`config.mk`:
```
export PLATFORM = ihp-sg13g2
export DESIGN_NAME = uart_transmitter
export DESIGN_NICKNAME = d
export VERILOG_FILES = /design/src/rtl/uart_transmitter.sv
export SDC_FILE = /design/constraint.sdc
export NUM_CORES = 1
export LEC_CHECK = 0
export CORE_MARGIN = 20
export CORE_UTILIZATION = 62
export CTS_CLUSTER_DIAMETER = 60
export CTS_CLUSTER_SIZE = 6
export DETAILED_ROUTE_END_ITERATION = 10
export DONT_BUFFER_PORTS = 1
export PLACE_DENSITY = 0.81
export SYNTH_ARGS = -nofsm -noshare
export SYNTH_HDL_FRONTEND = slang
export SYNTH_SLANG_ARGS = --single-unit
```
`constraint.sdc`:
```
create_clock -name clk -period 4.2 [get_ports clk]
set_clock_uncertainty 0.15 [all_clocks]
set_input_delay 0.84 -clock clk [delete_from_list [all_inputs] [get_ports clk]]
set_output_delay 0.84 -clock clk [all_outputs]
set_load 0.02 [all_outputs]
```
`src/rtl/uart_transmitter.sv`:
```
// ---------------------------------------------------------------------------
// uart_transmitter
//
// UART transmit side of the serial link. Accepts one byte per write strobe
// and sends it on TxD as: start (0), 8 data bits LSB first, even parity,
// stop (1). Bit timing comes from a 16x baud tick derived from the 50 MHz
// system clock; the divider table matches the receiver so the two ends
// interoperate directly.
//
// Ports
//   clk          in   1  system clock, 50 MHz, rising edge
//   reset        in   1  asynchronous reset, active low
//   baud_select  in   3  baud rate select, latched when a frame is accepted
//   Tx_EN        in   1  transmitter enable; 0 idles / aborts a frame
//   Tx_WR        in   1  write strobe
//   Tx_DATA      in   8  byte to send, captured with Tx_WR
//   TxD          out  1  serial line, idle high (registered)
//   Tx_BUSY      out  1  high while a frame is in flight (registered)
// ---------------------------------------------------------------------------
module uart_transmitter (
  input  logic       clk,
  input  logic       reset,
  input  logic [2:0] baud_select,
  input  logic       Tx_EN,
  input  logic       Tx_WR,
  input  logic [7:0] Tx_DATA,
  output logic       TxD,
  output logic       Tx_BUSY
);

  typedef enum logic [2:0] {
    S_IDLE   = 3'd0,
    S_START  = 3'd1,
    S_DATA   = 3'd2,
    S_PARITY = 3'd3,
    S_STOP   = 3'd4
  } state_t;

  // 16x-oversampled divider for a 50 MHz clock; 10417 needs 14 bits.
  function automatic logic [13:0] divider(input logic [2:0] sel);
    logic [13:0] n;
    case (sel)
      3'b000:  n = 14'd10417; // 300
      3'b001:  n = 14'd2604;  // 1200
      3'b010:  n = 14'd651;   // 4800
      3'b011:  n = 14'd326;   // 9600
      3'b100:  n = 14'd163;   // 19200
      3'b101:  n = 14'd81;    // 38400
      3'b110:  n = 14'd54;    // 57600
      default: n = 14'd27;    // 115200
    endcase
    return n;
  endfunction

  state_t      state, state_nxt;
  logic [7:0]  data_q;
  logic [2:0]  baud_q;
  logic [13:0] baud_cnt;
  logic [3:0]  tick_cnt;
  logic [2:0]  bit_idx, bit_nxt;
  logic        txd_q, busy_q;
  logic        txd_nxt, busy_nxt;

  logic [13:0] div_n;
  logic        accept;
  logic        baud_tick;
  logic        bit_done;
  logic        cnt_clear;

  // Divider comes from the latched select so a mid-frame change of
  // baud_select cannot stretch or shorten the bit in flight.
  assign div_n     = divider(baud_q);
  assign accept    = Tx_EN && Tx_WR && (state == S_IDLE);
  assign baud_tick = (baud_cnt == div_n - 14'd1);
  // 16th tick of the current bit: the edge on which the bit ends.
  assign bit_done  = baud_tick && (tick_cnt == 4'd15);

  // -------------------------------------------------------------------------
  // Next-state logic
  // -------------------------------------------------------------------------
  always_comb begin
    state_nxt = state;
    bit_nxt   = bit_idx;

    case (state)
      S_IDLE: begin
        bit_nxt = 3'd0;
        if (accept) state_nxt = S_START;
      end
      S_START: begin
        if (bit_done) begin
          state_nxt = S_DATA;
          bit_nxt   = 3'd0;
        end
      end
      S_DATA: begin
        if (bit_done) begin
          if (bit_idx == 3'd7) state_nxt = S_PARITY;
          else                 bit_nxt   = bit_idx + 3'd1;
        end
      end
      S_PARITY: begin
        if (bit_done) state_nxt = S_STOP;
      end
      S_STOP: begin
        if (bit_done) state_nxt = S_IDLE;
      end
      default: state_nxt = S_IDLE;
    endcase

    // Dropping the enable abandons any frame in flight.
    if (!Tx_EN && (state != S_IDLE)) begin
      state_nxt = S_IDLE;
      bit_nxt   = 3'd0;
    end
  end

  // -------------------------------------------------------------------------
  // Output decode from the next state, so TxD/Tx_BUSY come straight out of
  // flops and change on the same edge as the state.
  // -------------------------------------------------------------------------
  always_comb begin
    txd_nxt  = 1'b1;
    busy_nxt = 1'b1;
    case (state_nxt)
      S_IDLE:   busy_nxt = 1'b0;
      S_START:  txd_nxt  = 1'b0;
      S_DATA:   txd_nxt  = data_q[bit_nxt];
      S_PARITY: txd_nxt  = ^data_q;  // even parity over data + parity bit
      S_STOP:   txd_nxt  = 1'b1;
      default: begin
        txd_nxt  = 1'b1;
        busy_nxt = 1'b0;
      end
    endcase
  end

  // Counters restart whenever a frame starts, ends or is aborted.
  assign cnt_clear = (state == S_IDLE) || (state_nxt == S_IDLE);

  // -------------------------------------------------------------------------
  // State register
  // -------------------------------------------------------------------------
  always_ff @(posedge clk or negedge reset) begin
    if (!reset) begin
      state   <= S_IDLE;
      bit_idx <= 3'd0;
    end else begin
      state   <= state_nxt;
      bit_idx <= bit_nxt;
    end
  end

  // -------------------------------------------------------------------------
  // Frame latches: written only on acceptance, so a write while busy can
  // never corrupt the byte being shifted out.
  // -------------------------------------------------------------------------
  always_ff @(posedge clk or negedge reset) begin
    if (!reset) begin
      data_q <= 8'd0;
      baud_q <= 3'd0;
    end else if (accept) begin
      data_q <= Tx_DATA;
      baud_q <= baud_select;
    end
  end

  // -------------------------------------------------------------------------
  // Baud divider (0..N-1) and 16-tick bit counter
  // -------------------------------------------------------------------------
  always_ff @(posedge clk or negedge reset) begin
    if (!reset) begin
      baud_cnt <= 14'd0;
      tick_cnt <= 4'd0;
    end else if (cnt_clear) begin
      baud_cnt <= 14'd0;
      tick_cnt <= 4'd0;
    end else if (baud_tick) begin
      baud_cnt <= 14'd0;
      tick_cnt <= tick_cnt + 4'd1;  // wraps to 0 at the bit boundary
    end else begin
      baud_cnt <= baud_cnt + 14'd1;
    end
  end

  // -------------------------------------------------------------------------
  // Registered line outputs
  // -------------------------------------------------------------------------
  always_ff @(posedge clk or negedge reset) begin
    if (!reset) begin
      txd_q  <= 1'b1;
      busy_q <= 1'b0;
    end else begin
      txd_q  <= txd_nxt;
      busy_q <= busy_nxt;
    end
  end

  assign TxD     = txd_q;
  assign Tx_BUSY = busy_q;

endmodule

```
---- Word-level counts from Yosys, hierarchy flattened ----
Index checks and enable logic that the tools add are counted.
operators by class
  multiplexer cells ....................... 22
  add/subtract/negate cells ............... 4
  reductions and logical operators ........ 13
  equal/unequal tests ..................... 17
  $lt $le $gt $ge ......................... 1
operator list
  cell                                                 count
  one-hot mux 14 bit (7 select lines)                  1
  two-way mux 3 bit                                    11
  two-way mux 14 bit                                   2
  equality test 3 x 2 -> 1 bit, second input constant  6
  equality test 3 bit, second input constant           6
  one-hot mux 3 bit (5 select lines)                   1
  adder 14 x 1 -> 14 bit, second input constant        1
  equality test 14 bit                                 1
  subtractor 14 x 1 -> 14 bit, second input constant   1
  equality test 3 x 1 -> 1 bit, second input constant  3
  logical NOT 3 bit                                    3
  one-hot mux 3 bit (3 select lines)                   1
  two-way mux 4 bit                                    2
  XOR reduction 8 bit                                  1
  adder 4 x 1 -> 4 bit, second input constant          1
  equality test 4 bit, second input constant           1
  logical AND 1 bit                                    4
  < comparator 3 x 4 -> 1 bit, second input constant   1
  OR reduction 4 bit                                   1
  adder 3 x 1 -> 3 bit, second input constant          1
  binary-select mux 1 bit (select 3 bit)               1
  one-hot mux 1 bit (3 select lines)                   1
  nonzero test 3 bit                                   1
  two-way mux 1 bit                                    2
  other kinds (3)                                      3
word-level totals
  output and inout bits ................... 2
  input port bits ......................... 15
  bits in registers ....................... 37
  word-level logic and storage cells ...... 65

---- Logic depth before layout (Yosys ltp) ----
Gate-level depths: netlist (run 1).
  depth in word-level cells ............... 11
  depth in mapped cells ................... 13
  depth with buffers taken out ............ 10

---- Worst setup path before layout (run 1) ----
No wires, ideal clock.
  kind .................................... register to register
  from .................................... register baud_q[0]
  to ...................................... register txd_q, in the netlist TxD
  stages on the path, launching flop included .. 13
  period minus slack after synthesis ...... 1.880 ns
  arrival time ............................ 1.603 ns
  required time ........................... 3.923 ns
  buffers on the path ..................... 2
  setup time .............................. 0.127 ns
  setup slack ............................. 2.320 ns
  cells stage by stage .................... dfrbpq_1 -> buf_2 -> nand3b_1 -> o21ai_1 -> o21ai_1 -> a21oi_2 -> and4_1 -> buf_8 -> a22oi_1 -> nor3_2 -> mux4_1 -> mux2_1 -> o21ai_1
between the ends
  cells in the longest elaborated chain, start to end .. 11
  elaborated cells on any way between the ends .. 27
  classes of those cells .................. 1 x add/sub; 10 x eq/ne; 14 x mux; 2 x reduce/logical
RTL lines
  what                                               RTL line  source
  start, declared                                    57        logic [2:0] baud_q;
  start signal, assigned                             164       baud_q <= baud_select;
  equality test 3 bit, or another cell as far along  42        case (sel)
  one-hot mux 14 bit (7 select lines) *              42
  subtractor 14 x 1 -> 14 bit *                      74        assign baud_tick = (baud_cnt == div_n - 14'd1);
  equality test 14 bit *                             74
  logical AND 1 bit *                                76        assign bit_done = baud_tick && (tick_cnt == 4'd15);
  two-way mux 3 bit (on tied branches)               97, 91
  one-hot mux 3 bit (3 select lines) *               85        case (state)
  two-way mux 3 bit *                                112       if (!Tx_EN && (state != S_IDLE)) begin
  via bit_nxt[0]                                     60        logic [2:0] bit_idx, bit_nxt;
  binary-select mux 1 bit (select 3 bit) *           128       S_DATA: txd_nxt = data_q[bit_nxt];
  two-way mux 1 bit (not written as such) *          128
  one-hot mux 1 bit (3 select lines) *               125       case (state_nxt)
  end signal, assigned                               194       txd_q <= txd_nxt;
  end, declared                                      61        logic txd_q, busy_q;
The timed path passes the listed nets; every way through them passes the cells marked *. The select of a mux whose other input is x is not followed.
A chain may end at the register's enable or synchronous reset.

---- Worst setup path after layout (run 1) ----
  from .................................... register baud_q[1]
  to ...................................... register baud_cnt[3]
between the ends
  cells in the longest elaborated chain, start to end .. 11
  elaborated cells on any way between the ends .. 21
  classes of those cells .................. 1 x add/sub; 7 x eq/ne; 9 x mux; 4 x reduce/logical
RTL lines
  what                                               RTL line  source
  equality test 3 bit, or another cell as far along  42
  one-hot mux 14 bit (7 select lines) *              42
  subtractor 14 x 1 -> 14 bit *                      74
  equality test 14 bit *                             74
  logical AND 1 bit                                  76
  two-way mux 3 bit (on tied branches)               n/a
  one-hot mux 3 bit (5 select lines)                 85
  two-way mux 3 bit                                  112
  logical NOT 3 bit                                  139       assign cnt_clear = (state == S_IDLE) || (state_nxt == S_IDLE);
  logical OR 1 bit                                   139
  two-way mux 14 bit *                               175       end else if (cnt_clear) begin
  end signal, assigned                               182       baud_cnt <= baud_cnt + 14'd1;
  end, declared                                      58        logic [13:0] baud_cnt;
Mark *: on every way between the ends. The rest lies on a longest branch, timed or not.

==> results.json, run 1 <==
{
  "layout_commonest_cell": "dfrbpq_1",
  "crit_required_ns": 4.15,
  "route.detailed.drc": 0,
  "seq_power_share_pct": 57.1,
  "tritoncts": "done",
  "initial_core_util_pct": 66.5,
  "cts_max_path_buffers": 2,
  "internal-power_mw": 0.802,
  "yosysTopAreaCell": "dfrbpq_1",
  "cts_setup_buffers": 0,
  "clk_pin_slew_worst_paths_ns": 0.04,
  "grt_max_degree": 38,
  "grt-ovfl-total": 0,
  "power.total_mw": 1.07,
  "die_height_um": 121,
  "pre_cts_ws_ns": 1.96,
  "area_delta_synth_final_pct": 1.08,
  "routed_wl_mm": 5.42,
  "hp-class": "reg -> reg",
  "row_count": 20,
  "final_nets": 264,
  "grt_pass1_wl_mm": 9.22,
  "final_cell_mix": "dfrbpq_1 (37), nor2_1 (30), inv_1 (20)",
  "post_drt_via_cell_ratio": 6.34,
  "wl_per_cell_um": 21.7,
  "gr-usage-all-layers_pct": 5.63,
  "synth_area_um2": 4030,
  "fmax_mhz": 442,
  "ios": 17,
  "status": "finished clean",
  "critPathCaptureType": "flip-flop",
  "metal3WireLength_mm": 2.47,
  "drv_fanout": 0,
  "period_share_pct": 53.9,
  "max_slew_margin_pct": 88.2,
  "hold_slack_ns": 0.178,
  "drive_gt1_share_pct": 6.80,
  "critPathMaxFanout": 8,
  "sw_frac_of_total_pct": 25.1,
  "yosysUniqueCellTypes": 30,
  "ys_ff_latch": 37,
  "slew_viol_final": 0,
  "fin_crit_ns": 2.26,
  "vias": 1585,
  "switchingPower_mw": 0.268,
  "die_x_um": 121,
  "wl_metal4_um": 93,
  "wl_metal2_mm": 2.86,
  "hpwl_mm": 4.10,
  "rsz0062_at_grt": "no",
  "placed_cell_area_um2": 3920,
  "numClockSinks": 37,
  "finalSetupTns_ns": 0,
  "taps": 0,
  "setup_viol": 0,
  "synth_top_area_share_pct": 45.0,
  "antenna_found_initial": 0,
  "crit_type": "reg -> reg",
  "cts_resized": 0,
  "firstDrtPassIters": 4,
  "maxCapViolations": 0,
  "worstSkewPairLatency_ns": 0.22,
  "die_area_um2": 14500,
  "ys_warn_count": 1,
  "power_frac_comb_pct": 28.2,
  "gp_congestion": 0.498,
  "synthCells": 240,
  "layout_setup_ws_ns": 1.94,
  "cts_root_buf": "buf_4",
  "seq_area_frac_synth_pct": 45.0,
  "syn-num-nets": 255,
  "ant_nets": 0,
  "drtIter0Drc": 86,
  "grt_pass1_vias": 1612,
  "hold_violations": 0,
  "power_leakage_nw": 143,
  "postCtsHoldBufs": 0,
  "routed.top_layer": "Metal4",
  "antenna_cells": 0,
  "power_density_nw_per_um2": 263,
  "synthTopCellsByArea": "dfrbpq_1 (45%), xnor2_1 (6.8%), mux2_1 (6.3%), nor2_1 (5.4%), o21ai_1 (3.4%)",
  "worst_slew_pin_slew_ns": 0.295,
  "port_buffers": 0,
  "vdd_drop_max_mv": 5.60,
  "htree_levels": 3,
  "power_frac_clock_pct": 14.6,
  "start_kind": "flip-flop",
  "finalInstanceArea_um2": 4070,
  "core-area_um2": 6060,
  "avgSynthCellArea_um2": 16.8,
  "cts_made_buffers": 9,
  "arrival_ns": 2.21
}
[worst max-delay path, cell delays in order, from the launching register on]
cell and delay (ns):
dfrbpq_1 0.20, buf_1 0.15, buf_1 0.17, nand2b_2 0.10
a21oi_1 0.09, a21oi_1 0.05, a21oi_1 0.17, and4_1 0.27
nor4_2 0.07, o21ai_1 0.27, nand2b_1 0.19, buf_1 0.20
nor2_1 0.07
[routing by layer]
metal | global-route usage, % | up-vias
Metal1 | - | 865
Metal2 | 13.5 | 695
Metal3 | 9.47 | 25
Metal4 | 0 | 0
Metal5 | 0 | -
[power by group through the flow]
| stage | clock network [mW] | logic [mW] | registers [mW] |
|---|---|---|---|
| after floorplan | 0 | 0.288 | 0.606 |
| after global placement | 0 | 0.295 | 0.616 |
| after detailed placement | 0 | 0.299 | 0.618 |
| after CTS | 0.162 | 0.301 | 0.612 |
| after global routing | 0.175 | 0.331 | 0.616 |
| final | 0.156 | 0.302 | 0.611 |
[layout make-up]
class	instances	area (µm²)
sequential	37	1810
timing repair buffer	9	65.3
clock buffer	9	131
multi-input combinational	175	1950
clock inverter	3	16.3
fill	284	1990
inverter	17	92.5
[flip-flops by register name, summed over array words and instances (netlist names)]
signal	cells
TxD	1
Tx_BUSY	1
baud_cnt	14
baud_q	3
bit_idx	3
data_q	8
state	3
tick_cnt	4
[cell usage after synthesis (all sizes together)]
| library cell | number |
|---|---|
| nand3 | 11 |
| dfrbpq | 37 |
| inv | 17 |
| a21oi | 16 |
| or3 | 2 |
| and4 | 3 |
| nand3b | 4 |
| buf | 11 |
| a22oi | 1 |
| xnor2 | 19 |
| nor2 | 30 |
| nor4 | 5 |
| nand2 | 17 |
| xor2 | 8 |
| nand2b | 11 |
| or2 | 1 |
| and2 | 1 |
| nand4 | 5 |
| o21ai | 15 |
| mux4 | 2 |
| mux2 | 14 |
| a221oi | 1 |
| nor3 | 9 |
[worst paths after layout]
kind                             start           to  slack, ns  depth (start not counted)
max reg2reg                  baud_q[1]  baud_cnt[3]       1.94                         12
max                          baud_q[1]  baud_cnt[3]       1.94                         12
max in group asynchronous        reset  baud_cnt[7]       3.30                          0
min reg2reg                baud_cnt[0]  baud_cnt[0]       0.18                          1
min in group asynchronous        reset    data_q[4]       0.57                          0
min                        baud_cnt[0]  baud_cnt[0]       0.18                          1
[logic make-up after synthesis]
logic type / after synthesis / share of synthesized area (%)
AOI/OAI and AO/OA: 33 / 8.02
xor gates and xnor gates: 27 / 9.73
buffers and inverters: 28 / 6.49
DFF: 37 / 45.0
muxes: 16 / 8.20
and+or+nand+nor: 99 / 22.6
[metrics by stage]
stage / instances / utilization [%]
floorplan: 240 / -
global placement: 238 / 64.8
detailed placement: 238 / 64.8
CTS: 250 / 67.2
global route: 250 / 67.2
finish: 250 / 67.2
No activity file was read; power rests on OpenSTA's default activity.
==> run 2, diff against run 1 <==
Clock period 4.2 ns to 2.1 ns, I/O delays scaled along.
==> results.json, run 2 (same netlist as run 1, synthesis figures left out) <==
{
  "largest_reg_flops": 14,
  "routed_wl_mm": 6.27,
  "area_delta_synth_final_pct": 5.09,
  "setup_viol": 0,
  "drive_gt1_share_pct": 11.7,
  "taps": 0,
  "dp_cells": 245,
  "wl_metal4_um": 219,
  "drv_fanout": 0,
  "gr-usage-all-layers_pct": 6.11,
  "wl_per_cell_um": 23.7,
  "power_leakage_nw": 134,
  "fin_crit_ns": 2.03,
  "grt_pass1_wl_mm": 9.76,
  "grt_max_degree": 38,
  "fmax_mhz": 493,
  "layout_commonest_cell": "dfrbpq_1",
  "wl_metal2_mm": 3.44,
  "power_frac_comb_pct": 30.9,
  "vdd_drop_max_mv": 6.02,
  "htree_levels": 3,
  "use_metal4_pct": 0,
  "final_nets": 279,
  "top_regs": "baud_cnt (14), data_q (8), tick_cnt (4)",
  "core-area_um2": 6060,
  "postCtsHoldBufs": 0,
  "max_slew_margin_pct": 88.5,
  "die_area_um2": 14500,
  "vias": 1704,
  "sw_frac_of_total_pct": 27.0,
  "top_usage_layer": "Metal2",
  "numClockSinks": 37,
  "ant_nets": 0,
  "die_x_um": 121,
  "hp-class": "in -> reg",
  "maxCapViolations": 0,
  "row_count": 20,
  "power_frac_clock_pct": 14.1,
  "route.detailed.drc": 0,
  "clk_pin_slew_worst_paths_ns": 0.04,
  "power_density_nw_per_um2": 535,
  "cts_root_buf": "buf_4",
  "finalInstanceArea_um2": 4230,
  "antenna_found_initial": 0,
  "metal3WireLength_mm": 2.61,
  "switchingPower_mw": 0.611,
  "worst_slew_pin_slew_ns": 0.288,
  "cts_made_buffers": 9,
  "grt-ovfl-total": 0,
  "cts_max_path_buffers": 2,
  "fin_cells": 265,
  "hold_violations": 0,
  "worstSkewPairLatency_ns": 0.22,
  "initial_core_util_pct": 66.5,
  "grt_pass1_vias": 1654,
  "largest-register": "baud_cnt",
  "internal-power_mw": 1.65,
  "crit_type": "reg -> reg",
  "critPathMaxFanout": 6,
  "grt.metal2_usage_pct": 15.6,
  "metal3_usage_pct": 9.62,
  "critPathCaptureType": "flip-flop",
  "hpwl_mm": 4.39,
  "port_buffers": 0,
  "gp_congestion": 0.496,
  "seq_power_share_pct": 55.0,
  "start_kind": "flip-flop",
  "antenna_cells": 0,
  "tritoncts": "done",
  "post_drt_via_cell_ratio": 6.43,
  "slew_viol_final": 0,
  "status": "finished clean",
  "crit_required_ns": 2.04,
  "firstDrtPassIters": 4,
  "die_height_um": 121,
  "arrival_ns": 1.97,
  "period_share_pct": 96.6,
  "ios": 17,
  "placed_cell_area_um2": 3980,
  "drtIter0Drc": 99,
  "final_cell_mix": "dfrbpq_1 (33), nor2_1 (30), inv_1 (20)"
}
## run 2: cell count changes in the layout (fill, tap and decap cells not counted), sizes merged
cell and delta:
buf +15
## run 2: final cells by class
cell class / instances / area [µm²]
Clock inverter: 3 / 16.3
Timing Repair Buffer: 24 / 189
Clock buffer: 9 / 131
Inverter: 17 / 92.5
Fill cell: 290 / 1830
Sequential cell: 37 / 1820
Multi-Input combinational cell: 175 / 1980
## run 2: final timing paths
| kind | depth (start not counted) | to | from | slack, ns |
|---|---|---|---|---|
| max | 11 | TxD | baud_q[0] | 0.07 |
| min | 2 | baud_q[2] | baud_select[2] | 0.14 |
| max reg2reg | 11 | TxD | baud_q[0] | 0.07 |
| min reg2reg | 1 | data_q[1] | data_q[1] | 0.19 |
| max in group asynchronous | 0 | baud_cnt[6] | reset | 1.62 |
| min in group asynchronous | 0 | data_q[1] | reset | 0.15 |
## run 2: timing repair
| item | 4_1_cts | 5_1_grt |
|---|---|---|
| gates resized for setup | 1 | 10 |
| endpoints found under the setup margin | 1 | 9 |
| pin swaps | 1 | 4 |
| cloned | 0 | 0 |
| hold endpoints to repair | 0 | 0 |
| setup buffers | 0 | 8 |
## run 2: power groups by stage
stage | Combinational, mW | Sequential, mW | Clock, mW
finish | 0.700 | 1.25 | 0.318
floorplan | 0.576 | 1.21 | 0
global placement | 0.589 | 1.25 | 0
global route | 0.748 | 1.26 | 0.352
detailed placement | 0.606 | 1.25 | 0
CTS | 0.622 | 1.25 | 0.328
## run 2: metal layers
layer | vias up | share of wire, %
Metal5 | - | 0
Metal4 | 0 | 3.5
Metal3 | 50 | 42
Metal2 | 755 | 55
Metal1 | 899 | -
## run 2: per-stage QoR
step                total power [mW]  util, %  hold WS (ns)  setup slack, ns  TNS, ns
floorplan                       1.79        -         0.158            0.220        0
global placement                1.84     65.7         0.178            0.148        0
detailed placement              1.86     65.7         0.179           0.0334        0
CTS                             2.20     68.1         0.132           0.0115        0
global route                    2.36     69.9         0.131          -0.0190  -0.0482
finish                          2.27     69.9         0.142           0.0705        0
## run 2: critical path, stage by stage, from the launching register on
cell and delay (ns):
dfrbpq_2 0.22, buf_2 0.12, xor2_1 0.12, mux2_1 0.12, o21ai_1 0.07, a21oi_2 0.11
and4_2 0.24, a22oi_1 0.08, nor3_2 0.19, mux4_1 0.28, mux2_1 0.12, o21ai_1 0.08
==> run 3, diff against run 2 <==
Settings changed: CORE_ASPECT_RATIO from default to 1.2, CORE_MARGIN 20 to 25.
==> results.json, run 3 (same netlist as run 1, synthesis figures left out) <==
{
  "largest-register": "baud_cnt",
  "ant_nets": 0,
  "hold_violations": 0,
  "gr-usage-all-layers_pct": 5.00,
  "drive_gt1_share_pct": 12.4,
  "drtIter0Drc": 139,
  "port_buffers": 0,
  "worst_slew_pin_slew_ns": 0.275,
  "hpwl_mm": 4.46,
  "crit_type": "reg -> reg",
  "numClockSinks": 37,
  "grt_max_degree": 38,
  "tritoncts": "done",
  "vdd_drop_max_mv": 4.61,
  "setup_viol": 0,
  "layout_commonest_cell": "dfrbpq_1",
  "grt_pass1_wl_mm": 9.66,
  "core-area_um2": 6070,
  "max_slew_margin_pct": 89.0,
  "post_drt_via_cell_ratio": 6.39,
  "crit_required_ns": 2.04,
  "ios": 17,
  "final_cell_mix": "dfrbpq_1 (33), nor2_1 (28), buf_1 (21)",
  "htree_levels": 3,
  "start_kind": "flip-flop",
  "arrival_ns": 1.95,
  "fin_cells": 267,
  "rsz0062_at_grt": "yes",
  "antenna_found_initial": 0,
  "wl_metal4_um": 262,
  "fin_crit_ns": 2.01,
  "critPathCaptureType": "flip-flop",
  "seq_area_um2": 1820,
  "power_leakage_nw": 132,
  "vias": 1705,
  "drv_fanout": 0,
  "routed_wl_mm": 6.26,
  "status": "finished clean",
  "pre_cts_ws_ns": 0.0185,
  "final_nets": 281,
  "area_delta_synth_final_pct": 5.99,
  "power_density_nw_per_um2": 537,
  "die_x_um": 124,
  "critPathMaxFanout": 7,
  "cts_root_buf": "buf_4",
  "die_area_um2": 17100,
  "slew_viol_final": 0,
  "wl_metal2_mm": 3.19,
  "postCtsHoldBufs": 0,
  "gp_congestion": 0.465,
  "worstSkewPairLatency_ns": 0.22,
  "fmax_mhz": 498,
  "firstDrtPassIters": 4,
  "route.detailed.drc": 0,
  "r2r-start": "baud_q[2]",
  "cp-startpoint": "baud_q[2]",
  "wl_per_cell_um": 23.4,
  "row_count": 22,
  "top_regs": "baud_cnt (14), data_q (8), tick_cnt (4)",
  "layout_setup_ws_ns": 0.0924,
  "antenna_cells": 0,
  "period_share_pct": 95.6,
  "dp_cells": 244,
  "metal3WireLength_mm": 2.80,
  "utilization_pct": 70.4,
  "hp-class": "in -> async",
  "largest_reg_flops": 14,
  "multi_input_area_um2": 1990,
  "clk_pin_slew_worst_paths_ns": 0.04,
  "grt-ovfl-total": 0,
  "nFillCells": 286,
  "maxCapViolations": 0,
  "cts_max_path_buffers": 2,
  "grt_pass1_vias": 1610,
  "initial_core_util_pct": 66.4,
  "cts_made_buffers": 9,
  "taps": 0,
  "die_height_um": 138
}
-- run 3: metal layers --
| layer | vias up | share of wire, % | global-route usage, % |
|---|---|---|---|
| Metal1 | 897 | - | - |
| Metal2 | 760 | 51 | 12.1 |
| Metal3 | 48 | 45 | 8.27 |
| Metal4 | 0 | 4.2 | 0 |
| Metal5 | - | 0 | 0 |
-- run 3: area by class of cell --
| cell class | count | share of cell area (%) |
|---|---|---|
| clock inverters | 3 | 0.382 |
| repair buffers | 26 | 5.10 |
| clock buffers | 9 | 3.06 |
| inverters | 17 | 2.17 |
| flip-flops and latches | 37 | 42.6 |
| multi-input cells | 175 | 46.7 |
-- run 3: worst paths after layout --
check	endpoint	slack, ns	depth (start not counted)
max in group asynchronous	baud_cnt[3]	1.62	0
max	TxD	0.09	11
min in group clk	baud_q[2]	0.15	2
max reg2reg	TxD	0.09	11
min reg2reg	tick_cnt[1]	0.19	2
min	data_q[6]	0.15	0
-- run 3: report_power, final --
| part | internal [mW] | switching, mW |
|---|---|---|
| logic | 0.370 | 0.350 |
| clock network | 0.161 | 0.156 |
| registers | 1.15 | 0.105 |
-- run 3: what timing repair did --
action | CTS | global route
setup endpoints to repair | 0 | 14
setup buffers | 0 | 11
gates resized for setup | 0 | 17
-- run 3: critical path, cell delays in order, from the launching register on --
cell	delay, ns
dfrbpq_2	0.24
buf_8	0.11
nand2b_2	0.05
nor4_1	0.15
a21oi_2	0.08
a21oi_2	0.09
and4_2	0.23
a22oi_1	0.08
nor3_2	0.20
mux4_1	0.28
mux2_1	0.12
o21ai_1	0.08
-- run 3: per-stage QoR --
stage	TNS (ns)	area [µm²]	power [mW]	hold WS (ns)
after floorplan	0	4030	1.79	0.158
after global placement	0	3970	1.86	0.178
after detailed placement	0	3970	1.87	0.175
after CTS	0	4120	2.19	0.141
after global routing	-0.0315	4270	2.41	0.126
final	0	4270	2.29	0.146
